This run uses the IHP SG13G2 PDK with a modified .lib file. The gates' delay, capacitance and power values were changed, so the results differ from those of the original IHP SG13G2. The other PDK files (.lef, .gds, wire RC) are unchanged.

==> config.mk <==
export PLATFORM = ihp-sg13g2
export DESIGN_NAME = match_result_ctrl
export DESIGN_NICKNAME = d
export VERILOG_FILES = /design/src/rtl/match_result_ctrl.sv
export SDC_FILE = /design/constraint.sdc
export NUM_CORES = 1
export LEC_CHECK = 0
export BUFFER_PORTS_ARGS = -buffer_cell sg13g2_buf_2
export CAP_MARGIN = 40
export CORE_UTILIZATION = 45
export CTS_BUF_LIST = sg13g2_buf_16
export DETAILED_ROUTE_END_ITERATION = 6
export HOLD_SLACK_MARGIN = 0.15
export LIB_FILES = /design/modified/sg13g2_stdcell_typ_1p20V_25C.lib
export PLACE_DENSITY = 0.67
export SYNTH_ARGS = -nofsm -noshare
export SYNTH_HDL_FRONTEND = slang
export SYNTH_SLANG_ARGS = --single-unit
==> constraint.sdc <==
create_clock -name clk_100MHz -period 1.55 [get_ports clk_100MHz]
set_input_delay 0.155 -clock clk_100MHz [delete_from_list [all_inputs] [get_ports clk_100MHz]]
set_output_delay 0.155 -clock clk_100MHz [all_outputs]
set_load 0.02 [all_outputs]
==> src/rtl/match_result_ctrl.sv <==
// match_result_ctrl: match supervisor that sits upstream of the end-screen renderer.
// It counts rally points, times the serve pause and detects the end of the match.
// It latches the outcome for the end screen and handles the start and home buttons.
//
// Ports:
//   clk_100MHz   system clock
//   reset        synchronous, active-high reset
//   point_p1     one-cycle pulse: player scored
//   point_p2     one-cycle pulse: CPU scored
//   start_btn    debounced level, start/restart
//   home_btn     debounced level, return to home
//   game_active  high in PLAY; gates ball motion
//   serve_wait   high in SERVE
//   score_p1/p2  4-bit scores
//   enable       end-screen enable, high in OVER
//   result       1 = player won; held through OVER
//   win/lose     one-hot outcome flags in OVER
//   blink        end-screen blink, toggles every BLINK_CYCLES in OVER
module match_result_ctrl #(
    parameter int WIN_SCORE    = 5,
    parameter int SERVE_CYCLES = 50_000_000,
    parameter int HOLD_CYCLES  = 200_000_000,
    parameter int BLINK_CYCLES = 25_000_000
) (
    input  logic       clk_100MHz,
    input  logic       reset,
    input  logic       point_p1,
    input  logic       point_p2,
    input  logic       start_btn,
    input  logic       home_btn,
    output logic       game_active,
    output logic       serve_wait,
    output logic [3:0] score_p1,
    output logic [3:0] score_p2,
    output logic       enable,
    output logic       result,
    output logic       win,
    output logic       lose,
    output logic       blink
);

    localparam int SW = $clog2(SERVE_CYCLES) + 1;
    localparam int HW = $clog2(HOLD_CYCLES) + 1;
    localparam int BW = $clog2(BLINK_CYCLES) + 1;

    typedef enum logic [1:0] {HOME, PLAY, SERVE, OVER} state_t;

    state_t        state_q;
    logic [SW-1:0] serve_cnt_q;
    logic [HW-1:0] hold_cnt_q;
    logic [BW-1:0] blink_cnt_q;
    logic          start_prev_q, home_prev_q;

    logic       start_edge, home_edge, hold_done;
    logic [3:0] p1_next, p2_next;

    assign start_edge = start_btn & ~start_prev_q;
    assign home_edge  = home_btn & ~home_prev_q;
    assign hold_done  = (hold_cnt_q == HW'(HOLD_CYCLES));
    assign p1_next    = score_p1 + 4'd1;
    assign p2_next    = score_p2 + 4'd1;

    always_ff @(posedge clk_100MHz) begin
        if (reset) begin
            state_q      <= HOME;
            serve_cnt_q  <= '0;
            hold_cnt_q   <= '0;
            blink_cnt_q  <= '0;
            // History starts high so a button held through reset gives no edge
            start_prev_q <= 1'b1;
            home_prev_q  <= 1'b1;
            game_active  <= 1'b0;
            serve_wait   <= 1'b0;
            score_p1     <= '0;
            score_p2     <= '0;
            enable       <= 1'b0;
            result       <= 1'b0;
            win          <= 1'b0;
            lose         <= 1'b0;
            blink        <= 1'b0;
        end else begin
            start_prev_q <= start_btn;
            home_prev_q  <= home_btn;
            case (state_q)
                HOME: begin
                    if (start_edge) begin
                        state_q     <= PLAY;
                        game_active <= 1'b1;
                        score_p1    <= '0;
                        score_p2    <= '0;
                    end
                end
                PLAY: begin
                    if (home_edge) begin
                        state_q     <= HOME;
                        game_active <= 1'b0;
                    end else if (point_p1 || point_p2) begin
                        game_active <= 1'b0;
                        // Player's point wins a tie; the CPU pulse is dropped
                        if (point_p1) score_p1 <= p1_next;
                        else          score_p2 <= p2_next;
                        if ((point_p1 && p1_next == 4'(WIN_SCORE)) ||
                            (!point_p1 && p2_next == 4'(WIN_SCORE))) begin
                            state_q     <= OVER;
                            enable      <= 1'b1;
                            result      <= point_p1;
                            win         <= point_p1;
                            lose        <= ~point_p1;
                            hold_cnt_q  <= '0;
                            blink_cnt_q <= '0;
                            blink       <= 1'b0;
                        end else begin
                            state_q     <= SERVE;
                            serve_wait  <= 1'b1;
                            serve_cnt_q <= '0;
                        end
                    end
                end
                SERVE: begin
                    if (home_edge) begin
                        state_q    <= HOME;
                        serve_wait <= 1'b0;
                    end else if (serve_cnt_q == SW'(SERVE_CYCLES - 1)) begin
                        state_q     <= PLAY;
                        serve_wait  <= 1'b0;
                        game_active <= 1'b1;
                        serve_cnt_q <= '0;
                    end else begin
                        serve_cnt_q <= serve_cnt_q + SW'(1);
                    end
                end
                OVER: begin
                    if (!hold_done) hold_cnt_q <= hold_cnt_q + HW'(1);
                    if (blink_cnt_q == BW'(BLINK_CYCLES - 1)) begin
                        blink_cnt_q <= '0;
                        blink       <= ~blink;
                    end else begin
                        blink_cnt_q <= blink_cnt_q + BW'(1);
                    end
                    // Exit clears override the blink update above; home wins a tie
                    if (hold_done && (start_edge || home_edge)) begin
                        state_q     <= home_edge ? HOME : PLAY;
                        game_active <= ~home_edge;
                        score_p1    <= '0;
                        score_p2    <= '0;
                        enable      <= 1'b0;
                        result      <= 1'b0;
                        win         <= 1'b0;
                        lose        <= 1'b0;
                        blink       <= 1'b0;
                    end
                end
                default: state_q <= HOME;
            endcase
        end
    end

endmodule

==> ihp-sg13g2_excerpts/config.mk <==
# Excerpt of ihp-sg13g2/config.mk
# The design's config.mk overrides what is set with ?=.
export DONT_USE_CELLS += \
sg13g2_lgcp_1 \
sg13g2_sighold \
sg13g2_slgcp_1 \
sg13g2_dfrbp_2
export CORE_MARGIN ?= 17.5
export PLACE_DENSITY ?= 0.65
export MIN_ROUTING_LAYER    ?= Metal2
export MAX_ROUTING_LAYER    ?= Metal5
==> ihp-sg13g2_excerpts/tech.lef <==
# Excerpt of ihp-sg13g2/lef/sg13g2_tech.lef
LAYER Metal2
  TYPE ROUTING ;
  DIRECTION VERTICAL ;
  PITCH 0.48 ;
  WIDTH 0.20 ;
END Metal2
LAYER Metal3
  TYPE ROUTING ;
  DIRECTION HORIZONTAL ;
  PITCH 0.42 ;
  WIDTH 0.20 ;
END Metal3
LAYER Metal4
  TYPE ROUTING ;
  DIRECTION VERTICAL ;
  PITCH 0.48 ;
  WIDTH 0.20 ;
END Metal4
LAYER Metal5
  TYPE ROUTING ;
  DIRECTION HORIZONTAL ;
  PITCH 0.42 ;
  WIDTH 0.20 ;
END Metal5
# Excerpt of ihp-sg13g2/lef/sg13g2_stdcell.lef
SITE CoreSite
  CLASS CORE ;
  SIZE 0.48 BY 3.78 ;
END CoreSite
==> ihp-sg13g2_excerpts/setRC.tcl <==
# Excerpt of ihp-sg13g2/setRC.tcl
# Resistance in kohm and capacitance in pF, per um of wire. Final timing uses extracted values instead.
set_layer_rc -layer Metal2 -resistance 2.53519E-03 -capacitance 1.69121E-04
set_layer_rc -layer Metal3 -resistance 1.54329E-03 -capacitance 1.82832E-04
set_layer_rc -layer Metal4 -resistance 6.31424E-04 -capacitance 1.66454E-04
set_layer_rc -layer Metal5 -resistance 6.84051E-04 -capacitance 8.57431E-05
set_wire_rc -signal -resistance 2.07259E-03 -capacitance 1.73072E-04
set_wire_rc -clock -resistance 2.48603E-03 -capacitance 1.44812E-04
==> ihp-sg13g2_excerpts/modified/cells.lib <==
/* modified .lib: these are not the original PDK's values */
/* An excerpt, not the whole library; the values are the modified ones that the flow read. It holds,
   for a selection of cell families, the type with the most instances after synthesis of run 1. It
   also covers part of the worst setup path after layout of run 1. Delay tables are given for some
   arcs of that path, cut to the rows and columns near its slews and loads. Further tables are
   examples, with their first few index points only. Everything else is left out. */
/* /design/modified/sg13g2_stdcell_typ_1p20V_25C.lib (modified) */
library (sg13g2_stdcell_typ_1p20V_25C) {
  delay_model : table_lookup;
  capacitive_load_unit (1,pf);
  leakage_power_unit : "1pW";
  time_unit : "1ns";
  voltage_unit : "1V";
  nom_voltage : 1.2;
  power_lut_template (POWER_7x7ds1) {
    variable_1 : input_transition_time;
    variable_2 : total_output_net_capacitance;
  }
  lu_table_template (TIMING_DELAY_7x7ds1) {
    variable_1 : input_net_transition;
    variable_2 : total_output_net_capacitance;
  }
  power_lut_template (passive_POWER_7x1ds1) {
    variable_1 : input_transition_time;
  }
  cell (sg13g2_a21oi_1) {
    area : 9.072;
    cell_leakage_power : 185.453;
    pin (Y) {
      direction : "output";
      function : "!((A1*A2)+B1)";
      max_capacitance : 0.3;
      timing () {
        related_pin : "A2";
        timing_sense : negative_unate;
        timing_type : combinational;
        cell_rise (TIMING_DELAY_7x7ds1) {
          index_1 ("0.0186, 0.0966, 0.174");
          index_2 ("0.001, 0.0234");
          values ( \
            "0.0576928, 0.195774", \
            "0.0872807, 0.230619", \
            "0.105143, 0.25985" \
          );
        }
      }
      internal_power () {
        related_pin : "B1";
        rise_power (POWER_7x7ds1) {
          index_1 ("0.0186, 0.0966, 0.174");
          index_2 ("0.001, 0.0234, 0.039");
          values ( \
            "0.0039686, 0.00476042, 0.00468738", \
            "0.00386341, 0.00432002, 0.00440501", \
            "0.00413593, 0.00418455, 0.00428985" \
          );
        }
      }
    }
    pin (A1) {
      direction : "input";
      capacitance : 0.00301392;
    }
    pin (A2) {
      direction : "input";
      capacitance : 0.00304949;
    }
    pin (B1) {
      direction : "input";
      capacitance : 0.00287829;
    }
  }
  cell (sg13g2_and2_1) {
    area : 9.072;
    cell_leakage_power : 287.605;
    pin (X) {
      direction : "output";
      function : "(A*B)";
      max_capacitance : 0.3;
    }
    pin (A) {
      direction : "input";
      capacitance : 0.00269511;
    }
    pin (B) {
      direction : "input";
      capacitance : 0.00268829;
    }
  }
  cell (sg13g2_and3_1) {
    area : 12.7008;
    pin (X) {
      direction : "output";
      function : "(A*B*C)";
      max_capacitance : 0.3;
      timing () {
        related_pin : "C";
        timing_sense : positive_unate;
        timing_type : combinational;
        cell_rise (TIMING_DELAY_7x7ds1) {
          index_1 ("0.0186, 0.0966");
          index_2 ("0.001, 0.0234");
          values ( \
            "0.101936, 0.176541", \
            "0.13068, 0.205931" \
          );
        }
      }
    }
    pin (A) {
      direction : "input";
      capacitance : 0.00268786;
    }
    pin (B) {
      direction : "input";
      capacitance : 0.00266527;
    }
    pin (C) {
      direction : "input";
      capacitance : 0.00267383;
    }
  }
  cell (sg13g2_buf_1) {
    area : 7.2576;
    cell_leakage_power : 217.324;
    pin (X) {
      direction : "output";
      function : "A";
      max_capacitance : 0.3;
      timing () {
        related_pin : "A";
        timing_sense : positive_unate;
        timing_type : combinational;
        cell_fall (TIMING_DELAY_7x7ds1) {
          index_1 ("0.0186, 0.0966");
          index_2 ("0.001, 0.0234");
          values ( \
            "0.0516443, 0.105733", \
            "0.0837717, 0.139293" \
          );
        }
      }
    }
    pin (A) {
      direction : "input";
      capacitance : 0.00178808;
    }
  }
  cell (sg13g2_buf_2) {
    area : 9.072;
    pin (X) {
      direction : "output";
      function : "A";
      max_capacitance : 0.6;
      timing () {
        related_pin : "A";
        timing_sense : positive_unate;
        timing_type : combinational;
        cell_rise (TIMING_DELAY_7x7ds1) {
          index_1 ("0.0186, 0.0966, 0.174");
          index_2 ("0.001, 0.0468, 0.078");
          values ( \
            "0.0549469, 0.123678, 0.166568", \
            "0.0916382, 0.161429, 0.204271", \
            "0.115378, 0.18662, 0.229529" \
          );
        }
        cell_fall (TIMING_DELAY_7x7ds1) {
          index_1 ("0.0186, 0.0966");
          index_2 ("0.001, 0.0468");
          values ( \
            "0.0598267, 0.120117", \
            "0.0953821, 0.156946" \
          );
        }
      }
    }
    pin (A) {
      direction : "input";
      capacitance : 0.00206922;
    }
  }
  cell (sg13g2_dfrbpq_1) {
    area : 48.9888;
    cell_leakage_power : 796.405;
    pin (Q) {
      direction : "output";
      function : "IQ";
      max_capacitance : 0.3;
      timing () {
        related_pin : "CLK";
        timing_sense : non_unate;
        timing_type : rising_edge;
        cell_rise (TIMING_DELAY_7x7ds1) {
          index_1 ("0.0186, 0.0966");
          index_2 ("0.001, 0.0234, 0.039");
          values ( \
            "0.135991, 0.192754, 0.230439", \
            "0.168678, 0.225941, 0.263727" \
          );
        }
      }
    }
    pin (CLK) {
      direction : "input";
      capacitance : 0.00293586;
      internal_power () {
        rise_power (passive_POWER_7x1ds1) {
          index_1 ("0.0186, 0.0966, 0.174");
          values ( \
            "0.0163493, 0.0157775, 0.0158166" \
          );
        }
      }
    }
    pin (D) {
      direction : "input";
      capacitance : 0.0015048;
    }
    pin (RESET_B) {
      direction : "input";
      capacitance : 0.00539186;
    }
    ff (IQ,IQN) {
      clear : "RESET_B'";
      clocked_on : "CLK";
      next_state : "D";
    }
  }
  cell (sg13g2_inv_1) {
    area : 5.4432;
    cell_leakage_power : 102.065;
    pin (Y) {
      direction : "output";
      function : "!(A)";
      max_capacitance : 0.3;
      timing () {
        related_pin : "A";
        timing_sense : negative_unate;
        timing_type : combinational;
        cell_rise (TIMING_DELAY_7x7ds1) {
          index_1 ("0.0186, 0.0966, 0.174");
          index_2 ("0.001, 0.0234, 0.039");
          values ( \
            "0.0193308, 0.0798031, 0.120449", \
            "0.0374434, 0.119736, 0.162001", \
            "0.0464917, 0.151368, 0.198563" \
          );
        }
      }
    }
    pin (A) {
      direction : "input";
      capacitance : 0.00275275;
    }
  }
  cell (sg13g2_mux2_1) {
    area : 18.144;
    cell_leakage_power : 514.849;
    pin (X) {
      direction : "output";
      function : "(!S*A0)+(S*A1)";
      max_capacitance : 0.3;
      timing () {
        related_pin : "A0";
        timing_sense : positive_unate;
        timing_type : combinational;
        cell_rise (TIMING_DELAY_7x7ds1) {
          index_1 ("0.0186, 0.0966, 0.174");
          index_2 ("0.001, 0.0234, 0.039");
          values ( \
            "0.0598771, 0.1134, 0.147043", \
            "0.0867929, 0.140568, 0.174284", \
            "0.105109, 0.159561, 0.193385" \
          );
        }
      }
    }
    pin (A0) {
      direction : "input";
      capacitance : 0.00272494;
    }
    pin (A1) {
      direction : "input";
      capacitance : 0.00282692;
    }
    pin (S) {
      direction : "input";
      capacitance : 0.0049493;
    }
  }
  cell (sg13g2_nand2_1) {
    area : 7.2576;
    cell_leakage_power : 170.616;
    pin (Y) {
      direction : "output";
      function : "!(A*B)";
      max_capacitance : 0.3;
      timing () {
        related_pin : "A";
        timing_sense : negative_unate;
        timing_type : combinational;
        cell_rise (TIMING_DELAY_7x7ds1) {
          index_1 ("0.0186, 0.0966, 0.174");
          index_2 ("0.001, 0.0234");
          values ( \
            "0.0245354, 0.0938091", \
            "0.047202, 0.139874", \
            "0.0585136, 0.176373" \
          );
        }
      }
    }
    pin (A) {
      direction : "input";
      capacitance : 0.00245304;
    }
    pin (B) {
      direction : "input";
      capacitance : 0.0025314;
    }
  }
  cell (sg13g2_nor2_1) {
    area : 7.2576;
    cell_leakage_power : 153.408;
    pin (Y) {
      direction : "output";
      function : "!(A+B)";
      max_capacitance : 0.3;
      timing () {
        related_pin : "A";
        timing_sense : negative_unate;
        timing_type : combinational;
        cell_rise (TIMING_DELAY_7x7ds1) {
          index_1 ("0.0186, 0.0966, 0.174");
          index_2 ("0.001, 0.0234, 0.039");
          values ( \
            "0.0461427, 0.190209, 0.288966", \
            "0.0721717, 0.224444, 0.323533", \
            "0.0863148, 0.254316, 0.354669" \
          );
        }
      }
    }
    pin (A) {
      direction : "input";
      capacitance : 0.00255417;
    }
    pin (B) {
      direction : "input";
      capacitance : 0.00245201;
    }
  }
  cell (sg13g2_o21ai_1) {
    area : 9.072;
    cell_leakage_power : 165.898;
    pin (Y) {
      direction : "output";
      function : "!((A1+A2)*B1)";
      max_capacitance : 0.3;
      timing () {
        related_pin : "A2";
        timing_sense : negative_unate;
        timing_type : combinational;
        cell_fall (TIMING_DELAY_7x7ds1) {
          index_1 ("0.0186, 0.0966");
          index_2 ("0.001, 0.0234");
          values ( \
            "0.0342105, 0.116296", \
            "0.0544321, 0.146805" \
          );
        }
      }
      internal_power () {
        related_pin : "B1";
        rise_power (POWER_7x7ds1) {
          index_1 ("0.0186, 0.0966, 0.174");
          index_2 ("0.001, 0.0234");
          values ( \
            "0.00215767, 0.00281199", \
            "0.00196227, 0.00251127", \
            "0.00215119, 0.00232698" \
          );
        }
      }
    }
    pin (A1) {
      direction : "input";
      capacitance : 0.00350641;
    }
    pin (A2) {
      direction : "input";
      capacitance : 0.00347422;
    }
    pin (B1) {
      direction : "input";
      capacitance : 0.00333802;
    }
  }
  cell (sg13g2_or3_1) {
    area : 12.7008;
    cell_leakage_power : 131.677;
    pin (X) {
      direction : "output";
      function : "(A+B+C)";
      max_capacitance : 0.3;
      timing () {
        related_pin : "C";
        timing_sense : positive_unate;
        timing_type : combinational;
        cell_fall (TIMING_DELAY_7x7ds1) {
          index_1 ("0.0186, 0.0966");
          index_2 ("0.001, 0.0234, 0.039");
          values ( \
            "0.104755, 0.174245, 0.209964", \
            "0.131414, 0.201509, 0.236946" \
          );
        }
      }
    }
    pin (A) {
      direction : "input";
      capacitance : 0.00272394;
    }
    pin (B) {
      direction : "input";
      capacitance : 0.00265401;
    }
    pin (C) {
      direction : "input";
      capacitance : 0.00252323;
    }
  }
  cell (sg13g2_tiehi) {
    area : 7.2576;
    cell_leakage_power : 132.971;
    pin (L_HI) {
      direction : "output";
      function : "1";
    }
  }
  cell (sg13g2_xnor2_1) {
    area : 14.5152;
    cell_leakage_power : 266.831;
    pin (Y) {
      direction : "output";
      function : "!(A^B)";
      max_capacitance : 0.3;
      timing () {
        related_pin : "A";
        timing_sense : non_unate;
        timing_type : combinational;
        cell_rise (TIMING_DELAY_7x7ds1) {
          index_1 ("0.0186, 0.0966, 0.174");
          index_2 ("0.001, 0.0234, 0.039");
          values ( \
            "0.0489565, 0.167773, 0.248712", \
            "0.073744, 0.196725, 0.277991", \
            "0.0891425, 0.22173, 0.303699" \
          );
        }
      }
    }
    pin (A) {
      direction : "input";
      capacitance : 0.00460987;
    }
    pin (B) {
      direction : "input";
      capacitance : 0.00417241;
    }
  }
}
# results with the modified .lib
* After elaboration in Yosys (flattened, before gate mapping)
Cells that the tools add are included.
Cells by class: add/sub/neg operators 5, shift operators 0, muxes and demuxes 67, div/mod/pow operators 0, $lt $le $gt $ge 0, equal/unequal tests 22, multipliers 0, reductions and logical operators 21, bitwise operators 7
Operator list (count):
- 27-bit two-way mux | 5
- 29-bit two-way mux | 4
- 26-bit two-way mux | 4
- 29-bit case mux with 2 select lines | 1
- 27-bit case mux with 2 select lines | 1
- 26-bit case mux with 2 select lines | 1
- 4-bit two-way mux | 8
- 5-bit AND reduction | 6
- 29-bit by 1-bit adder with 29-bit output (second input constant) | 1
- 29-bit by 28-bit == test with 1-bit output (second input constant) | 1
- 1-bit two-way mux | 28
- 27-bit by 1-bit adder with 27-bit output (second input constant) | 1
- 27-bit by 26-bit == test with 1-bit output (second input constant) | 1
- 26-bit by 1-bit adder with 26-bit output (second input constant) | 1
- 26-bit by 25-bit == test with 1-bit output (second input constant) | 1
- 4-bit case mux with 3 select lines | 2
- 2-bit inequality test (second input constant) | 11
- 2-bit two-way mux | 6
- 6-bit AND reduction | 2
- 1-bit case mux with 2 select lines | 5
- 3-bit inequality test (second input constant) | 3
- 4-bit by 1-bit adder with 4-bit output (second input constant) | 2
- 4-bit by 3-bit == test with 1-bit output (second input constant) | 2
- 2-bit case mux with 4 select lines | 1
- 12 further kinds | 24
Word-level totals: bits in registers 100, memory bits (writable) 0, memory bits (read-only) 0, memories kept 0, logic and storage cells 136, input bits 6, bits in latches 0

* Logic depth before layout (Yosys ltp)
Gate-level depths: netlist of run 1.
word-level depth 8, mapped depth 10, mapped depth without buffers 6

* Worst setup path after synthesis of run 1
OpenSTA, ideal clock, no wires.
kind register to register, start register serve_cnt_q[0], end register serve_cnt_q[24], arrival time 1.199 ns, cell stages (with the launch flop) 9, setup slack 0.241 ns, data required time 1.440 ns, cell sequence dfrbpq_1 > buf_8 > nand4_1 > or2_1 > buf_4 > nor3_2 > and4_1 > nand4_1 > a21oi_1
On the way: word-level cells in the longest chain between the ends 4, elaborated cells on any way between the ends 5, classes of those cells add/sub (1); eq/ne (1); mux (3)
Ends and longest elaborated chain:
- start, declared | line 49 | logic [SW-1:0] serve_cnt_q;
- start signal, assigned | line 129 | serve_cnt_q <= serve_cnt_q + SW'(1);
- 27-bit by 1-bit adder with 27-bit output or 27-bit by 26-bit == test with 1-bit output (tied branches) | line 129, 123
- 27-bit two-way mux * | line 123 | end else if (serve_cnt_q == SW'(SERVE_CYCLES - 1)) begin
- 27-bit two-way mux * | line 120 | if (home_edge) begin
- 27-bit case mux with 2 select lines * | line 84 | case (state_q)
Every way passes the cells marked *; elsewhere a longest branch is shown, timed or not. The select of a mux whose other input is x is not followed. A chain may end at the register's enable or synchronous reset.

* Final worst setup path of run 1
start input port point_p1, end register serve_cnt_q[10]
On the way: word-level cells in the longest chain between the ends 5, elaborated cells on any way between the ends 8, classes of those cells eq/ne (2); reduce/logical (6)
Ends and longest elaborated chain:
- start, declared | line 27 | input logic point_p1,
- 1-bit zero test | line 103 | (!point_p1 && p2_next == 4'(WIN_SCORE))) begin
- 1-bit logical AND | line 103
- 1-bit logical OR | line 102 | if ((point_p1 && p1_next == 4'(WIN_SCORE)) ||
- 2-bit inequality test (no source line)
- 5-bit AND reduction (no source line) *
Every way passes the cells marked *; elsewhere a longest branch is shown, timed or not.

* Cells and area after synthesis of run 1, for the excerpt's cell types
Cells by type:
- dfrbpq_1 | count 100, area of all instances 4898.9 µm²
- o21ai_1 | count 92, area of all instances 834.6 µm²
- a21oi_1 | count 73, area of all instances 662.3 µm²
- nor2_1 | count 62, area of all instances 450.0 µm²
- nand2_1 | count 61, area of all instances 442.7 µm²
- inv_1 | count 45, area of all instances 244.9 µm²
- buf_1 | count 41, area of all instances 297.6 µm²
- or3_1 | count 21, area of all instances 266.7 µm²
- buf_2 | count 18, area of all instances 163.3 µm²
- xnor2_1 | count 9, area of all instances 130.6 µm²
- and2_1 | count 9, area of all instances 81.6 µm²
- mux2_1 | count 4, area of all instances 72.6 µm²
- and3_1 | count 3, area of all instances 38.1 µm²
- tiehi | count 1, area of all instances 7.3 µm²
- types not in the excerpt (21) | count 221, area of all instances 2527.4 µm²
- total | count 760, area of all instances 11118.6 µm²

* Cell delays on the worst setup path of the routed design of run 1
With extracted wires. A load is pins plus wire; the timer also models wire resistance, so a delay can differ from the table's value at that load.
Start of the path: kind input to register, arrival at the input port 0.1550 ns
Arcs:
- dlygate4sd3_1 | pins A->X, transitions rise->rise, input wire delay 0.0000 ns, slew at the input 0.0001 ns, fanout 1, load 0.0047 pF, arc delay 0.3414 ns
- buf_2 | pins A->X, transitions rise->rise, input wire delay 0.0000 ns, slew at the input 0.0398 ns, fanout 5, load 0.0205 pF, arc delay 0.0941 ns
- or2_1 | pins A->X, transitions rise->rise, input wire delay 0.0002 ns, slew at the input 0.0509 ns, fanout 5, load 0.0205 pF, arc delay 0.1201 ns
- and3_1 | pins C->X, transitions rise->rise, input wire delay 0.0003 ns, slew at the input 0.0846 ns, fanout 4, load 0.0154 pF, arc delay 0.1744 ns
- and3_2 | pins A->X, transitions rise->rise, input wire delay 0.0001 ns, slew at the input 0.0777 ns, fanout 6, load 0.0339 pF, arc delay 0.1995 ns
- buf_1 | pins A->X, transitions rise->rise, input wire delay 0.0012 ns, slew at the input 0.0926 ns, fanout 1, load 0.0046 pF, arc delay 0.0900 ns
- o21ai_1 | pins A2->Y, transitions rise->fall, input wire delay 0.0000 ns, slew at the input 0.0301 ns, fanout 1, load 0.0028 pF, arc delay 0.0440 ns
- buf_2 | pins A->X, transitions fall->fall, input wire delay 0.0000 ns, slew at the input 0.0604 ns, fanout 6, load 0.0223 pF, arc delay 0.1071 ns
- buf_1 | pins A->X, transitions fall->fall, input wire delay 0.0003 ns, slew at the input 0.0458 ns, fanout 2, load 0.0076 pF, arc delay 0.0788 ns
- or3_1 | pins C->X, transitions fall->fall, input wire delay 0.0001 ns, slew at the input 0.0324 ns, fanout 1, load 0.0042 pF, arc delay 0.1195 ns
- a21oi_1 | pins A2->Y, transitions fall->rise, input wire delay 0.0000 ns, slew at the input 0.0348 ns, fanout 1, load 0.0036 pF, arc delay 0.0803 ns
At the end point: arrival time 1.6065 ns, data required time 1.6356 ns, setup slack 0.0291 ns

# results with the modified .lib
==> metrics.md, run 1 <==
| Metric | Value |
|---|---|
| Reg2Reg Depth | `7` |
| Post-synth top area cell | `dfrbpq_1` |
| Post-DR wirelength/cell | `22.11 um` |
| Power Density | `664.5 nW/um2` |
| Core area | `24,250 um2` |
| Max FO, Critical Path | `6` |
| First-pass GRT wire length | `33,790 um` |
| R2r endpoint | `hold_cnt_q[28]` |
| Max_cap viols | `0` |
| Area Overhead vs Synth | `17.88%` |
| Worst Tran Pin Value | `294.6 ps` |
| Via count | `5,817` |
| Static leakage | `1628 nW` |
| Die area | `36,940 um2` |
| Final Total Pwr | `8.709 mW` |
| Final setup violating endpoints | `0` |
| Post-synth top cells | `dfrbpq_1 (100), o21ai_1 (92), a21oi_1 (73)` |
| Distinct cell type count after synthesis | `35` |
| Critical-path cell list | `dlygate4sd3_1 > buf_2 > or2_1 > and3_1 > and3_2 > buf_1 > o21ai_1 > buf_2 > buf_1 > or3_1 > a21oi_1` |
| Violated checks | `fanout limit` |
| Slew HR | `88.25%` |
| Port bufs | `20` |
| Fmax | `0.6575 GHz` |
| Root Buffer | `buf_16` |
| CP max-delay cell | `dlygate4sd3_1` |
| Final-report max-slew violation count | `0` |
| Crit. Startpoint | `point_p1` |
| DR iter-0 viols | `400` |
| Hold endpoint | `blink_cnt_q[18]` |
| Share of post-route cells with drive strength above 1 | `9.130%` |
| Clock latency on the worst-skew pair | `200 ps` |
| Initial Util | `45.85%` |
| CTS buffer count | `17` |
| CTS tree | `built` |
| H-tree levels | `4` |
| Worst min-delay path class | `reg2reg` |
| CP Class | `in2reg` |
| # diodes | `0` |
| Hold Startpoint | `blink_cnt_q[18]` |
| Endpoint class of the critical path | `flop` |
| Synth warn | `1` |
| Slowest stage delay, CP | `340 ps` |
| Outcome | `complete, but fails checks` |
| Pin count of the biggest net entering global routing | `17` |
| Via-to-Cell Ratio | `6.175` |
| Seq cells post-synth | `100` |
| Tapcells | `0` |
| Critical Path Start Type | `primary input` |
| Unrepaired setup endpoints after global routing | `true` |
| Final Core Density | `54.05%` |
| Dpl hpwl | `15,860 um` |
| Setup TNS | `0 ps` |
| Pre-CTS worst setup slack | `-93.00 ps` |
| Syn Inst Count | `760` |
| Metal3 wire len | `8435 um` |
| Initial antenna violation count | `0` |
| Clk sinks | `100` |
| Ports | `21` |
| Worst VDD drop | `0.01197 V` |
| Synth top area share | `44.06%` |
| # DRC | `0` |
| Initial DRT Pass Iterations | `5` |
| Overflow after GRT | `0` |
| CTS max path bufs | `2` |
| Req. time, crit path | `1640 ps` |
| PnR worst setup slack | `29.11 ps` |
| Routed Wire Length | `20,830 um` |
| R2R setup slack | `110 ps` |
| Mapped Area | `11,120 um2` |
| Die outline width | `192.2 um` |
| Wl on Metal2 | `11,400 um` |
| Gpl congestion | `0.4928` |
| Worst path arrival time | `1610 ps` |
| DRT antenna net count | `0` |
| Gr usage total | `7.772%` |
| Final hold violations | `0` |
| Metal4 Routed Length | `972 um` |
| Max-fanout violation count | `1` |
| Die Height | `192.2 um` |
| Top cells by area, synth | `dfrbpq_1 (44%), o21ai_1 (7.5%), a21oi_1 (6.0%), nor2_1 (4.0%), nand2_1 (4.0%)` |
| Most common cell in the netlist | `dfrbpq_1` |
| Worst reg2reg startpoint | `hold_cnt_q[10]` |
| Row count | `41` |
| Period Utilization, post-route | `98.12%` |
| Share of the yosys chip area belonging to registers | `44.06%` |
| Vias in the first global route | `5,581` |
| Final net count | `938` |
| Main flop type after synthesis | `dfrbpq_1` |
| Crit path time final | `1521 ps` |
| WHS Path Cells | `1` |
| Synth Area per Inst | `14.63 um2` |
| Clk slew on worst S/H paths | `20 ps` |
| Clk_skew | `6.778 ps` |
==> area by class of cell <==
cell class / count / area [um2]
Fill cell: 1389 / 11140
Multi-Input combinational cell: 544 / 5391
Sequential cell: 100 / 4899
Timing Repair Buffer: 123 / 1003
Clock buffer: 17 / 771.1
Tie cell: 100 / 725.8
Inverter: 46 / 252.2
Clock inverter: 12 / 65.32
==> worst max-delay path, delay by kind of cell <==
kind            cells  cell delay [ps]
buf+inv             5              710
simple gates        4              610
compound gates      2              120
==> kinds of logic after synthesis <==
logic type	count (synthesis)	synth area share (%)
flip-flops	100	44.06
other	1	0.06527
XOR/XNOR	17	2.219
buffers and inverters	115	7.963
AND/OR/NAND/NOR	347	30.22
AO/OA/AOI/OAI	176	14.82
multiplexers	4	0.6527
==> flip-flops by register name, indices dropped and copies added (netlist names), 2 cells and up <==
name and cells:
blink_cnt_q 26, hold_cnt_q 29, score_p1 4, state_q 2
serve_cnt_q 27, score_p2 4
==> routing by layer <==
metal | part of all wire (%) | vias up | global-route usage [%]
Metal2 | 55 | 2633 | 20.45
Metal1 | - | 2995 | -
Metal4 | 4.7 | 2 | 0.1813
Metal3 | 40 | 187 | 11.43
Metal5 | 0.12 | - | 0
==> what timing repair did <==
action / CTS / global route
gates cloned: 0 / 0
setup buffers: 0 / 21
hold buffers: 3 / 0
pin swaps: 0 / 10
setup endpoints to repair: 1 / 76
endpoints found under the hold margin: 3 / 0
gates resized for setup: 2 / 20
==> worst max-delay path by stage <==
stage | to | cells after the start | slack (ps)
floorplan | serve_cnt_q[24] | 8 | 240
global placement | hold_cnt_q[28] | 7 | -80
detailed placement | hold_cnt_q[28] | 7 | -90
CTS | blink_cnt_q[25] | 10 | 10
global route | hold_cnt_q[22] | 7 | -30
finish | serve_cnt_q[10] | 11 | 30
==> cell usage in the layout (no fill, tap or decap), drive strengths merged, types with 21 or more instances in the layout <==
cell and count:
nand3 44, a21oi 75, nor2 64, inv 58, nor3 21, nand4 38
or3 21, dfrbpq 100, o21ai 92, buf 137, tiehi 100, nand2 61
==> per-stage QoR <==
stage	std cells	instance area (um2)	hold WS (ps)
global route	942	13110	292.8
finish	942	13110	272.4
floorplan	859	11840	242.4
CTS	921	12880	263.2
global placement	889	11970	259.3
detailed placement	889	11970	268.2
==> power by group <==
part | total [mW] | internal [mW] | switching [mW]
Sequential | 5.36 | 5.31 | 0.0466
Clock | 2.69 | 1.93 | 0.756
Combinational | 0.661 | 0.280 | 0.381
No activity file was read; power rests on OpenSTA's default activity.
==> run 2: changes to the inputs <==
--- a/config.mk
+++ b/config.mk
@@ -5,7 +5,7 @@
 export SDC_FILE = /design/constraint.sdc
 export NUM_CORES = 1
 export LEC_CHECK = 0
-export BUFFER_PORTS_ARGS = -buffer_cell sg13g2_buf_2
+export BUFFER_PORTS_ARGS = -buffer_cell sg13g2_buf_4
 export CAP_MARGIN = 40
 export CORE_UTILIZATION = 45
 export CTS_BUF_LIST = sg13g2_buf_16
# results with the modified .lib
==> metrics.md, run 2 (same netlist as run 1, synthesis figures left out) <==
| Metric | Value |
|---|---|
| Outcome | `complete, but fails checks` |
| Violated checks | `fanout limit` |
| DR iter-0 viols | `438 (+9.5%)` |
| Endpoint class of the critical path | `flop` |
| Unrepaired setup endpoints after global routing | `false` |
| R2r endpoint | `hold_cnt_q[24]` |
| CP Class | `reg2reg` |
| Slowest stage delay, CP | `210 ps (-130 ps)` |
| Clk slew on worst S/H paths | `30 ps (about the same)` |
| Vias in the first global route | `5,676 (+1.7%)` |
| Port bufs | `20 (unchanged)` |
| Reg2Reg Depth | `7 (unchanged)` |
| Worst VDD drop | `0.007725 V (-35%)` |
| Ports | `21 (unchanged)` |
| CTS buffer count | `17 (unchanged)` |
| Row count | `41 (unchanged)` |
| Setup TNS | `0 ps (unchanged)` |
| Final Total Pwr | `8.724 mW (+0.17%)` |
| Overflow after GRT | `0 (unchanged)` |
| Worst Tran Pin Value | `316.4 ps (+21.84 ps)` |
| Routed Wire Length | `20,810 um (-0.11%)` |
| Max-fanout violation count | `1 (unchanged)` |
| Static leakage | `1639 nW (+0.70%)` |
| WP buf/inv | `1 (-4)` |
| Final setup violating endpoints | `0 (unchanged)` |
| Final hold violations | `0 (unchanged)` |
| Power Density | `668.7 nW/um2 (+0.63%)` |
| Core area | `24,250 um2 (unchanged)` |
| Pin count of the biggest net entering global routing | `17 (unchanged)` |
| CTS max path bufs | `2 (unchanged)` |
| Largest regs | `hold_cnt_q (29), serve_cnt_q (27), blink_cnt_q (26)` |
| CP max-delay cell | `nor4_2` |
| Worst path arrival time | `1540 ps (-70 ps)` |
| Die area | `36,940 um2 (unchanged)` |
| Most frequent cells in the layout | `dfrbpq_1 (100), tiehi (100), o21ai_1 (92)` |
| Crit-path leading delay family | `simple AND/OR/NAND/NOR gates` |
| Fmax | `0.6911 GHz (+5.1%)` |
| First-pass GRT wire length | `34,360 um (+1.7%)` |
| H-tree levels | `4 (unchanged)` |
| Die Height | `192.2 um (unchanged)` |
| # DRC | `0 (unchanged)` |
| Gpl congestion | `0.4882 (-0.93%)` |
| CTS tree | `built` |
| Gr usage total | `7.819% (+0.048 points)` |
| Crit. Startpoint | `hold_cnt_q[10]` |
| Area Overhead vs Synth | `17.35%` |
| Max FO, Critical Path | `8 (+2)` |
| Worst min-delay path class | `in2reg` |
| Root Buffer | `buf_16` |
| Tapcells | `0 (unchanged)` |
| Worst reg2reg startpoint | `hold_cnt_q[10]` |
| DRT antenna net count | `0 (unchanged)` |
| Dpl hpwl | `16,060 um (+1.3%)` |
| Via count | `5,726 (-1.6%)` |
| Critical Path Start Type | `flop` |
| Share of post-route cells with drive strength above 1 | `7.809% (-1.3 points)` |
| Initial DRT Pass Iterations | `4 (-1)` |
| Register bank with the most flops | `hold_cnt_q` |
| Die outline width | `192.2 um (unchanged)` |
| R2R setup slack | `100 ps (about the same)` |
| Hold Startpoint | `point_p1` |
| Max reg flops | `29 (unchanged)` |
| Initial Util | `45.85% (unchanged)` |
| Crit path time final | `1447 ps (-74.00 ps)` |
| Period Utilization, post-route | `93.35% (-4.8 points)` |
| Clk sinks | `100 (unchanged)` |
| Hold endpoint | `lose` |
| WP depth | `7 (-4)` |
| Max_cap viols | `0 (unchanged)` |
| Slew HR | `87.38% (-0.87 points)` |
| WHS Path Cells | `4 (+3)` |
| Clk_skew | `3.954 ps (-2.824 ps)` |
| Initial antenna violation count | `0 (unchanged)` |
| Final-report max-slew violation count | `0 (unchanged)` |
| Hold WS | `214.4 ps (-58.03 ps)` |
| # diodes | `0 (unchanged)` |
| Clock latency on the worst-skew pair | `190 ps (about the same)` |
| Critical-path cell list | `buf_1 > nand3_1 > nor4_2 > and4_1 > o21ai_1 > nor3_1 > mux2_1` |
| Final net count | `918 (-2.1%)` |
| Req. time, crit path | `1640 ps (about the same)` |
| Post-DR wirelength/cell | `22.57 um (+2.1%)` |
| Via-to-Cell Ratio | `6.210 (+0.57%)` |
## run 2: worst register-to-register path, delay by kind of cell (launching register included)
kind | cells | stage delay (ps)
mux | 1 | 150
buf+inv | 1 | 130
compound gates | 1 | 160
simple gates | 4 | 760
flops | 1 | 160
## run 2: metal layers
layer | track usage [%] | vias up | wire length [um]
Metal2 | 20.88 | 2593 | 11590
Metal5 | 0 | - | 8
Metal1 | - | 2949 | -
Metal4 | 0.1450 | 2 | 800
Metal3 | 11.29 | 182 | 8409
## run 2: worst max path at each step
stage,to,slack (ps)
final,hold_cnt_q[24],100
after detailed placement,hold_cnt_q[28],50
after global placement,hold_cnt_q[28],60
after global routing,blink_cnt_q[19],3
after floorplan,serve_cnt_q[24],240
after CTS,hold_cnt_q[28],20
## run 2: cell type report
type	count	area [um2]
tie cells	100	725.8
repair buffers	103	950.7
inverters	46	252.2
fillers	1390	11200
clock buffers	17	771.1
multi-input cells	544	5383
clock inverters	12	65.32
flip-flops and latches	100	4899
## run 2: through the flow
step,std cells,utilization [%],instance area (um2),setup WS [ps]
6_report,922,53.80,13050,103.1
5_1_grt,922,53.80,13050,2.651
4_1_cts,917,53.37,12940,19.92
3_5_place_dp,884,49.65,12040,48.53
3_3_place_gp,884,49.65,12040,60.57
2_1_floorplan,859,-,11840,240.8
## run 2: where the power goes
part           internal (mW)  switching [mW]  total (mW)
Sequential              5.31          0.0468        5.36
Clock                   1.93           0.761        2.70
Combinational          0.285           0.385       0.670
## run 2: timing repair
action	CTS	global route
hold endpoints to repair	4	0
gates resized for setup	0	12
hold buffers	4	0
setup buffers	0	5
endpoints found under the setup margin	0	44
==> run 3: changes to the inputs <==
--- a/config.mk
+++ b/config.mk
@@ -5,14 +5,13 @@
 export SDC_FILE = /design/constraint.sdc
 export NUM_CORES = 1
 export LEC_CHECK = 0
-export BUFFER_PORTS_ARGS = -buffer_cell sg13g2_buf_4
+export BUFFER_PORTS_ARGS = -buffer_cell sg13g2_buf_2
 export CAP_MARGIN = 40
 export CORE_UTILIZATION = 45
 export CTS_BUF_LIST = sg13g2_buf_16
 export DETAILED_ROUTE_END_ITERATION = 6
 export HOLD_SLACK_MARGIN = 0.15
 export LIB_FILES = /design/modified/sg13g2_stdcell_typ_1p20V_25C.lib
-export PLACE_DENSITY = 0.67
 export SYNTH_ARGS = -nofsm -noshare
 export SYNTH_HDL_FRONTEND = slang
 export SYNTH_SLANG_ARGS = --single-unit
# results with the modified .lib
==> metrics.md, run 3 (same netlist as run 1, synthesis figures left out) <==
| Metric | Value |
|---|---|
| Worst Tran Pin Value | `288.3 ps (-28.18 ps)` |
| Seq. cell area | `4899 um2 (unchanged)` |
| Die area | `36,940 um2 (unchanged)` |
| Multi-input gate area | `5363 um2 (-0.37%)` |
| Largest regs | `hold_cnt_q (29), serve_cnt_q (27), blink_cnt_q (26)` |
| Max FO, Critical Path | `7 (-1)` |
| Endpoint class of the critical path | `flop` |
| Unrepaired setup endpoints after global routing | `true` |
| Max reg flops | `29 (unchanged)` |
| Critical Path End | `hold_cnt_q[23]` |
| P_sw | `1.178 mW (-1.3%)` |
| Routed Wire Length | `20,320 um (-2.3%)` |
| Worst VDD drop | `0.01314 V (+70%)` |
| Comb pwr share | `7.5% (-0.2 points)` |
| Worst min-delay path class | `in2reg` |
| Placed cells | `887 (+0.34%)` |
| Via count | `5,670 (-0.98%)` |
| Hold WS | `222.5 ps (+8.104 ps)` |
| Initial Util | `45.85% (unchanged)` |
| Post-DR wirelength/cell | `21.88 um (-3.1%)` |
| Area Overhead vs Synth | `16.66%` |
| DR iter-0 viols | `353 (-19%)` |
| Slowest stage delay, CP | `210 ps (about the same)` |
| Die outline width | `192.2 um (unchanged)` |
| Critical Path Start Type | `flop` |
| Initial antenna violation count | `0 (unchanged)` |
| Port bufs | `20 (unchanged)` |
| CTS buffer count | `17 (unchanged)` |
| Die Height | `192.2 um (unchanged)` |
| Register bank with the most flops | `hold_cnt_q` |
| Fmax | `0.6818 GHz (-1.3%)` |
| Final hold violations | `0 (unchanged)` |
| Worst path arrival time | `1550 ps (about the same)` |
| CP max-delay cell | `nor4_2` |
| Period Utilization, post-route | `94.62% (+1.3 points)` |
| Reg2Reg Depth | `8 (+1)` |
| Ports | `21 (unchanged)` |
| Power Density | `670.3 nW/um2 (+0.24%)` |
| R2R setup slack | `80 ps (-20 ps)` |
| Clk sinks | `100 (unchanged)` |
| First-pass GRT wire length | `33,390 um (-2.8%)` |
| Final net count | `925 (+0.76%)` |
| Final setup violating endpoints | `0 (unchanged)` |
| Seq pwr share | `61.6% (+0.2 points)` |
| Clock power share | `30.9% (about the same)` |
| Switching Fraction | `13.55% (-0.13 points)` |
| Fin cells | `929 (+0.76%)` |
| Critical-path cell list | `buf_1 > nand3_1 > nor4_2 > and4_1 > o21ai_1 > buf_2 > or4_1 > o21ai_1` |
| Via-to-Cell Ratio | `6.103 (-1.7%)` |
| Core area | `24,250 um2 (unchanged)` |
| Dpl hpwl | `15,670 um (-2.4%)` |
| Pin count of the biggest net entering global routing | `17 (unchanged)` |
| CTS max path bufs | `2 (unchanged)` |
| Root Buffer | `buf_16` |
| H-tree levels | `4 (unchanged)` |
| Internal | `7.515 mW (-0.20%)` |
| Final Core Density | `53.49% (-0.31 points)` |
| Gr usage total | `7.580% (-0.24 points)` |
| Share of post-route cells with drive strength above 1 | `8.073% (+0.26 points)` |
| Clk_skew | `5.911 ps (+1.956 ps)` |
| Req. time, crit path | `1630 ps (about the same)` |
| R2r endpoint | `hold_cnt_q[23]` |
| Most frequent CP cell | `o21ai_1` |
| Worst reg2reg startpoint | `hold_cnt_q[10]` |
| Gpl congestion | `0.4965 (+1.7%)` |
| Filler cells | `1,441 (+3.7%)` |
| Initial DRT Pass Iterations | `4 (unchanged)` |
| Crit path time final | `1467 ps (+19.75 ps)` |
| CTS tree | `built` |
| Static leakage | `1629 nW (-0.65%)` |
| Most frequent cells in the layout | `dfrbpq_1 (100), tiehi (100), o21ai_1 (92)` |
| Final-report max-slew violation count | `0 (unchanged)` |
| # DRC | `0 (unchanged)` |
| CP Class | `reg2reg` |
| Vias in the first global route | `5,544 (-2.3%)` |
| Clk slew on worst S/H paths | `30 ps (about the same)` |
| # diodes | `0 (unchanged)` |
| Row count | `41 (unchanged)` |
| Violated checks | `fanout limit` |
| Clock latency on the worst-skew pair | `200 ps (about the same)` |
| Tapcells | `0 (unchanged)` |
| Slew HR | `88.50% (+1.1 points)` |
| Crit. Startpoint | `hold_cnt_q[10]` |
| Max_cap viols | `0 (unchanged)` |
| DRT antenna net count | `0 (unchanged)` |
| Outcome | `complete, but fails checks` |
| Overflow after GRT | `0 (unchanged)` |
| Max-fanout violation count | `1 (unchanged)` |
-- run 3: power by group through the flow --
stage               combinational [mW]  clock, mW  sequential [mW]
floorplan                        0.470          0             5.39
global placement                 0.608          0             5.39
detailed placement               0.616          0             5.39
CTS                              0.625       2.73             5.35
global route                     0.722       2.83             5.36
finish                           0.653       2.69             5.35
-- run 3: worst min-delay path by stage --
stage          depth (start not counted)               to  slack, ps            start
6_report                               4             lose        220         point_p1
5_1_grt                                4             lose        220         point_p1
4_1_cts                                4             lose        200         point_p1
3_5_place_dp                           1  blink_cnt_q[24]        270  blink_cnt_q[24]
3_3_place_gp                           1  blink_cnt_q[24]        260  blink_cnt_q[24]
2_1_floorplan                          1  blink_cnt_q[18]        240  blink_cnt_q[18]
-- run 3: per-stage QoR --
stage	total power [mW]	setup slack (ps)	setup TNS (ps)	cell area, um2
floorplan	5.859	240.8	0	11840
global placement	5.999	-10.79	-10.79	11960
detailed placement	6.010	-31.32	-31.32	11960
CTS	8.708	27.28	0	12860
global route	8.910	-4.143	-6.264	12970
finish	8.694	83.36	0	12970
-- run 3: layout make-up --
type / count / share of cell area, %
tie cells: 100 / 5.595
flip-flops and latches: 100 / 37.77
inverters: 46 / 1.944
multi-input cells: 544 / 41.35
repair buffers: 110 / 6.896
clock buffers: 17 / 5.945
clock inverters: 12 / 0.5036
-- run 3: metal layers --
metal   global-route usage, %  routed length [um]
Metal3                  11.44                8501
Metal4                0.08459                 649
Metal2                  19.66               11170
Metal5                      0                   0
-- run 3: timing repair --
| action | 4_1_cts | 5_1_grt |
|---|---|---|
| pin swaps | 0 | 5 |
| setup buffers | 0 | 10 |
| hold buffers | 3 | 0 |
| gates cloned | 0 | 0 |
| endpoints found under the setup margin | 1 | 50 |
| endpoints found under the hold margin | 3 | 0 |
| gates resized for setup | 2 | 13 |
-- run 3: critical path: cells and delay by family, from the launching register on --
kind	cells	cell delay (ps)
simple gates	4	750
buf+inv	2	280
flops	1	160
compound gates	2	160
